$ cat src/rtl/systolic_seq_ctrl.sv
// Sequencer for an N x N weight-stationary systolic array: weight load, activation
// streaming, pipeline drain and completion. All outputs are registered.
module systolic_seq_ctrl #(
  parameter int N       = 4,
  parameter int WADDR_W = 2,
  parameter int VEC_W   = 8
) (
  input  logic               clk,
  input  logic               rst_n,
  input  logic               start,
  input  logic               load_weights,
  input  logic               use_signed_in,
  input  logic [VEC_W-1:0]   num_vec,
  output logic               busy,
  output logic               done,
  output logic               use_signed,
  output logic               wt_rd_en,
  output logic [WADDR_W-1:0] wt_rd_addr,
  output logic               en_weight_pass,
  output logic [N-1:0]       en_weight_capture,
  output logic               act_rd_en,
  output logic [VEC_W-1:0]   act_rd_addr,
  output logic               out_valid,
  output logic [VEC_W-1:0]   out_idx
);

  // Counter spans LOAD (0..2N-1) and COMPUTE+DRAIN (0..M+2N-1) without wrapping.
  localparam int CW = VEC_W + $clog2(2 * N) + 1;
  localparam logic [CW-1:0] N_C       = CW'(N);
  localparam logic [CW-1:0] LAST_LOAD = CW'(2 * N - 1);
  localparam logic [CW-1:0] OV_FIRST  = CW'(N + 1);
  localparam logic [CW-1:0] ONE       = CW'(1);

  typedef enum logic [2:0] {IDLE, LOAD, COMPUTE, DRAIN, DONE} state_t;

  state_t           state, state_n;
  logic [CW-1:0]    cnt, cnt_n;
  logic [VEC_W-1:0] m, m_nx;
  logic [CW-1:0]    m_ext, m_nx_ext, ov_rel;
  logic [N-1:0]     cap_n;

  assign m_ext    = {{(CW-VEC_W){1'b0}}, m};
  assign m_nx_ext = {{(CW-VEC_W){1'b0}}, m_nx};
  assign ov_rel   = cnt_n - OV_FIRST;

  // Handshake: start is a one-cycle command strobe honoured only in IDLE; busy covers
  // LOAD/COMPUTE/DRAIN and done pulses for exactly one cycle when the command retires.
  always_comb begin
    state_n = state;
    cnt_n   = cnt;
    m_nx    = m;
    case (state)
      IDLE: begin
        if (start) begin
          m_nx  = num_vec;
          cnt_n = '0;
          if (load_weights)        state_n = LOAD;
          else if (num_vec == '0)  state_n = DONE;
          else                     state_n = COMPUTE;
        end
      end
      LOAD: begin
        if (cnt == LAST_LOAD) begin
          cnt_n   = '0;
          state_n = (m == '0) ? DONE : COMPUTE;
        end else begin
          cnt_n = cnt + ONE;
        end
      end
      COMPUTE: begin
        cnt_n = cnt + ONE;
        if (cnt == m_ext - ONE) state_n = DRAIN;
      end
      DRAIN: begin
        if (cnt == m_ext + LAST_LOAD) state_n = DONE;
        else                          cnt_n   = cnt + ONE;
      end
      DONE: begin
        state_n = IDLE;
        cnt_n   = '0;
      end
      default: state_n = IDLE;
    endcase
  end

  always_comb begin
    cap_n = '0;
    for (int c = 0; c < N; c++)
      cap_n[c] = (state_n == LOAD) && (cnt_n == N_C + CW'(c));
  end

  // Outputs are decoded from the next state so they line up with the state they describe.
  always_ff @(posedge clk) begin
    if (!rst_n) begin
      state             <= IDLE;
      cnt               <= '0;
      m                 <= '0;
      use_signed        <= 1'b0;
      busy              <= 1'b0;
      done              <= 1'b0;
      wt_rd_en          <= 1'b0;
      wt_rd_addr        <= '0;
      en_weight_pass    <= 1'b0;
      en_weight_capture <= '0;
      act_rd_en         <= 1'b0;
      act_rd_addr       <= '0;
      out_valid         <= 1'b0;
      out_idx           <= '0;
    end else begin
      state <= state_n;
      cnt   <= cnt_n;
      m     <= m_nx;
      if (state == IDLE && start) use_signed <= use_signed_in;
      busy              <= (state_n == LOAD) || (state_n == COMPUTE) || (state_n == DRAIN);
      done              <= (state_n == DONE);
      wt_rd_en          <= (state_n == LOAD) && (cnt_n < N_C);
      wt_rd_addr        <= (state_n == LOAD) && (cnt_n < N_C) ? cnt_n[WADDR_W-1:0] : '0;
      en_weight_pass    <= (state_n == LOAD) && (cnt_n >= ONE);
      en_weight_capture <= cap_n;
      act_rd_en         <= (state_n == COMPUTE);
      act_rd_addr       <= (state_n == COMPUTE) ? cnt_n[VEC_W-1:0] : '0;
      if ((state_n == COMPUTE || state_n == DRAIN) &&
          (cnt_n >= OV_FIRST) && (cnt_n < OV_FIRST + m_nx_ext)) begin
        out_valid <= 1'b1;
        out_idx   <= ov_rel[VEC_W-1:0];
      end else begin
        out_valid <= 1'b0;
        out_idx   <= '0;
      end
    end
  end

endmodule

$ cat config.mk
export PLATFORM = ihp-sg13g2
export DESIGN_NAME = systolic_seq_ctrl
export DESIGN_NICKNAME = d
export VERILOG_FILES = /design/src/rtl/systolic_seq_ctrl.sv
export SDC_FILE = /design/constraint.sdc
export NUM_CORES = 1
export LEC_CHECK = 0
export ABC_AREA = 1
export BUFFER_PORTS_ARGS = -buffer_cell sg13g2_buf_2
export CAP_MARGIN = 30
export CORE_AREA = 18 18 118 121
export DETAILED_ROUTE_END_ITERATION = 12
export DIE_AREA = 0 0 136 139
export MAX_ROUTING_LAYER = Metal4
export PLACE_DENSITY = 0.84
export SYNTH_ARGS = -nofsm -noshare
export SYNTH_HDL_FRONTEND = slang
export SYNTH_SLANG_ARGS = --single-unit
export TNS_END_PERCENT = 5
$ cat constraint.sdc
create_clock -name clk -period 2.23 [get_ports clk]
set_input_delay 0.446 -clock clk [delete_from_list [all_inputs] [get_ports clk]]
set_output_delay 0.446 -clock clk [all_outputs]
set_load 0.01 [all_outputs]
==> metrics.md <==
| Metric | Value |
|---|---|
| Full die area | `18900 sq um` |
| Worst Path Max Fanout | `5` |
| Finished Cell Area | `7130 sq um` |
| Outcome | `finished clean` |
| Setup Viol. Count Final | `0` |
| Post-synthesis cell count | `418` |
| Detail Route Antenna Nets | `0` |
| Largest net degree at the start of global routing | `9` |
| Clk slew on worst S/H paths | `0.05 ns` |
| Row Count | `27` |
| Worst clock skew | `0.00878 ns` |
| Clock power share | `0.172` |
| FF+latch count, synth | `51` |
| I/O Buffers | `41` |
| Drt total wl | `11.3 mm` |
| Average size of a mapped cell | `13.6 sq um` |
| Num Clock Sinks | `51` |
| GR Overflow Total | `0` |
| H-tree levels | `3` |
| Max-fanout violation count | `0` |
| Initial antenna violation count | `0` |
| Die X | `136 um` |
| First-pass GRT wire length | `17.3 mm` |
| Final RePlAce weighted congestion | `0.606` |
| Area of placed instances | `6760 sq um` |
| Slew margin rel. | `0.901` |
| Vias per inst | `5.20` |
| Top cell type's share of synthesized area | `0.440` |
| Fin. max-slew vios | `0` |
| CP dominant cell by count | `nand2_2` |
| DP HPWL | `9.14 mm` |
| CTS Root Cell | `buf_4` |
| Synthesis Warnings | `1` |
| Fmax | `465 MHz` |
| Worst Tran Pin Value | `0.249 ns` |
| Worst hold path type | `flop to flop` |
| Comb pwr share | `0.196` |
| Worst-case vdd ir drop | `2.77 mV` |
| I/O pins | `42` |
| Nets | `594` |
| Place WS | `-0.0348 ns` |
| Final Hold Vio Count | `0` |
| Total track usage | `0.113` |
| Commonest non-fill, non-tap cells in the layout | `nor2_1, inv_1, buf_1` |
| Share of cells above drive strength 1 | `0.209` |
| Die height | `139 um` |
| Total number of vias | `3038` |
| Fin crit share | `0.964` |
| Core Region | `10100 sq um` |
| Int Pwr | `1.60 mW` |
| Drt first pass iters | `4` |
| Top cells by area, synth | `dfrbpq_1, nor2_1, nand2_1` |
| Seq/Total Area, Yosys | `0.440` |
| Arrival @ worst endpoint | `2.27 ns` |
| Vias in the first global route | `2821` |
| CTS tree | `built` |
| Primary FF master, synth | `dfrbpq_1` |
| Dominant cell type by area after synthesis | `dfrbpq_1` |
| Tap Cells | `0` |
| Distinct cell type count after synthesis | `28` |
| Critical path class | `flop to flop` |
| Clk buf depth | `2` |
| Post-route minimum period | `2.15 ns` |
| Routed len/inst | `19.4 um` |
| Starting Density | `0.559` |
| # hold bufs at CTS | `0` |
| Pwr dens | `287 nW/um^2` |
| RSZ-0062 raised after global routing | `yes` |
| WP data required | `2.35 ns` |
| Clk Latency, worst-skew pair | `0.24 ns` |
| Sequential share of power | `0.632` |
| Crit. End Element | `flop` |
| Area Overhead vs Synth | `25.6%` |
| Critical Path Slowest Stage Cell | `dfrbpq_2` |
| Commonest non-fill, non-tap cell in the layout | `nor2_1` |
| Fin worst setup slack | `0.0798 ns` |
| Leak | `226 nW` |
| MaxCap Viol Count | `0` |
| Drt initial violations | `177` |
| Drt drc | `0` |
| P_sw | `0.450 mW` |
| Crit-path max cell delay | `0.20 ns` |
| N_diodes | `0` |
| Switching share of power | `0.220` |
| CTS Buf Count | `9` |
| Cell Area, Synth | `5670 sq um` |
| Crit start category | `flop` |
-- stage by stage --
step / total power, mW / instances / TNS (ns) / utilization / hold slack (ns)
6_report: 2.05 / 584 / 0 / 0.703 / 0.299
5_1_grt: 2.14 / 584 / -1.63 / 0.703 / 0.314
4_1_cts: 2.04 / 566 / 0 / 0.682 / 0.304
3_5_place_dp: 1.68 / 552 / -0.165 / 0.666 / 0.287
3_3_place_gp: 1.67 / 552 / 0 / 0.666 / 0.277
2_1_floorplan: 1.58 / 468 / 0 / - / 0.289
-- power by group through the flow --
stage | Combinational, mW | Clock [mW] | Sequential (mW)
finish | 0.402 | 0.353 | 1.29
global route | 0.442 | 0.408 | 1.29
CTS | 0.374 | 0.371 | 1.29
detailed placement | 0.372 | 0 | 1.31
global placement | 0.361 | 0 | 1.31
floorplan | 0.267 | 0 | 1.31
-- state kept, by name (all words and copies together) (netlist names) --
| register | flops |
|---|---|
| act_rd_addr | 8 |
| act_rd_en | 1 |
| busy | 1 |
| cnt | 12 |
| done | 1 |
| en_weight_capture | 4 |
| en_weight_pass | 1 |
| m | 8 |
| out_idx | 8 |
| out_valid | 1 |
| state | 2 |
| use_signed | 1 |
| wt_rd_addr | 2 |
| wt_rd_en | 1 |
-- kinds of logic (layout without fill, tap and decap cells) --
kind of cell | Yosys count | after routing | synth area share
compound gates | 38 | 38 | 0.0649
xor+xnor | 27 | 27 | 0.0691
buf+inv | 66 | 182 | 0.0675
flops | 51 | 51 | 0.440
other cells | 1 | 51 | 0.00128
simple gates | 235 | 235 | 0.357
-- layer usage --
layer,global-route usage,vias to the layer above,wire (um)
Metal5,-,-,0
Metal4,0,0,711
Metal3,0.118,115,4460
Metal2,0.219,1298,6150
Metal1,-,1625,-
-- synth_stat cells, drive strengths merged, types with 2 or more instances --
cell type / instances
nor4: 2
nand2b: 6
inv: 61
o21ai: 21
xnor2: 23
nand2: 82
nor2: 81
nand3b: 4
dfrbpq: 51
nand3: 22
xor2: 4
buf: 5
a22oi: 6
nand4: 5
nor3: 14
nor2b: 17
a21o: 2
a21oi: 8
-- path summary, 6_finish.rpt --
check                                 from  depth (start not counted)    endpoint  slack [ns]
worst max-delay path                  m[1]                         29  out_idx[0]        0.08
worst min-delay path            use_signed                          2  use_signed        0.30
worst max register to register        m[1]                         29  out_idx[0]        0.08
worst min register to register  use_signed                          2  use_signed        0.30
-- critical path: cells and delay by family (launching register included) --
kind / cells / cell delay (ns)
buf+inv: 3 / 0.23
simple gates: 25 / 1.44
xor+xnor: 1 / 0.15
flops: 1 / 0.20
-- cell type report --
type	instances	area [sq um]
fill	507	3010
multi-input combinational	300	2840
sequential	51	2500
timing repair buffer	107	913
tie	51	370
inverter	61	348
clock buffer	9	131
clock inverter	5	27.2
-- repair_timing --
action,CTS,global route
setup endpoints to repair,0,25
setup buffers,0,19
resized for setup,0,17
(Power assumes the default switching activity.)
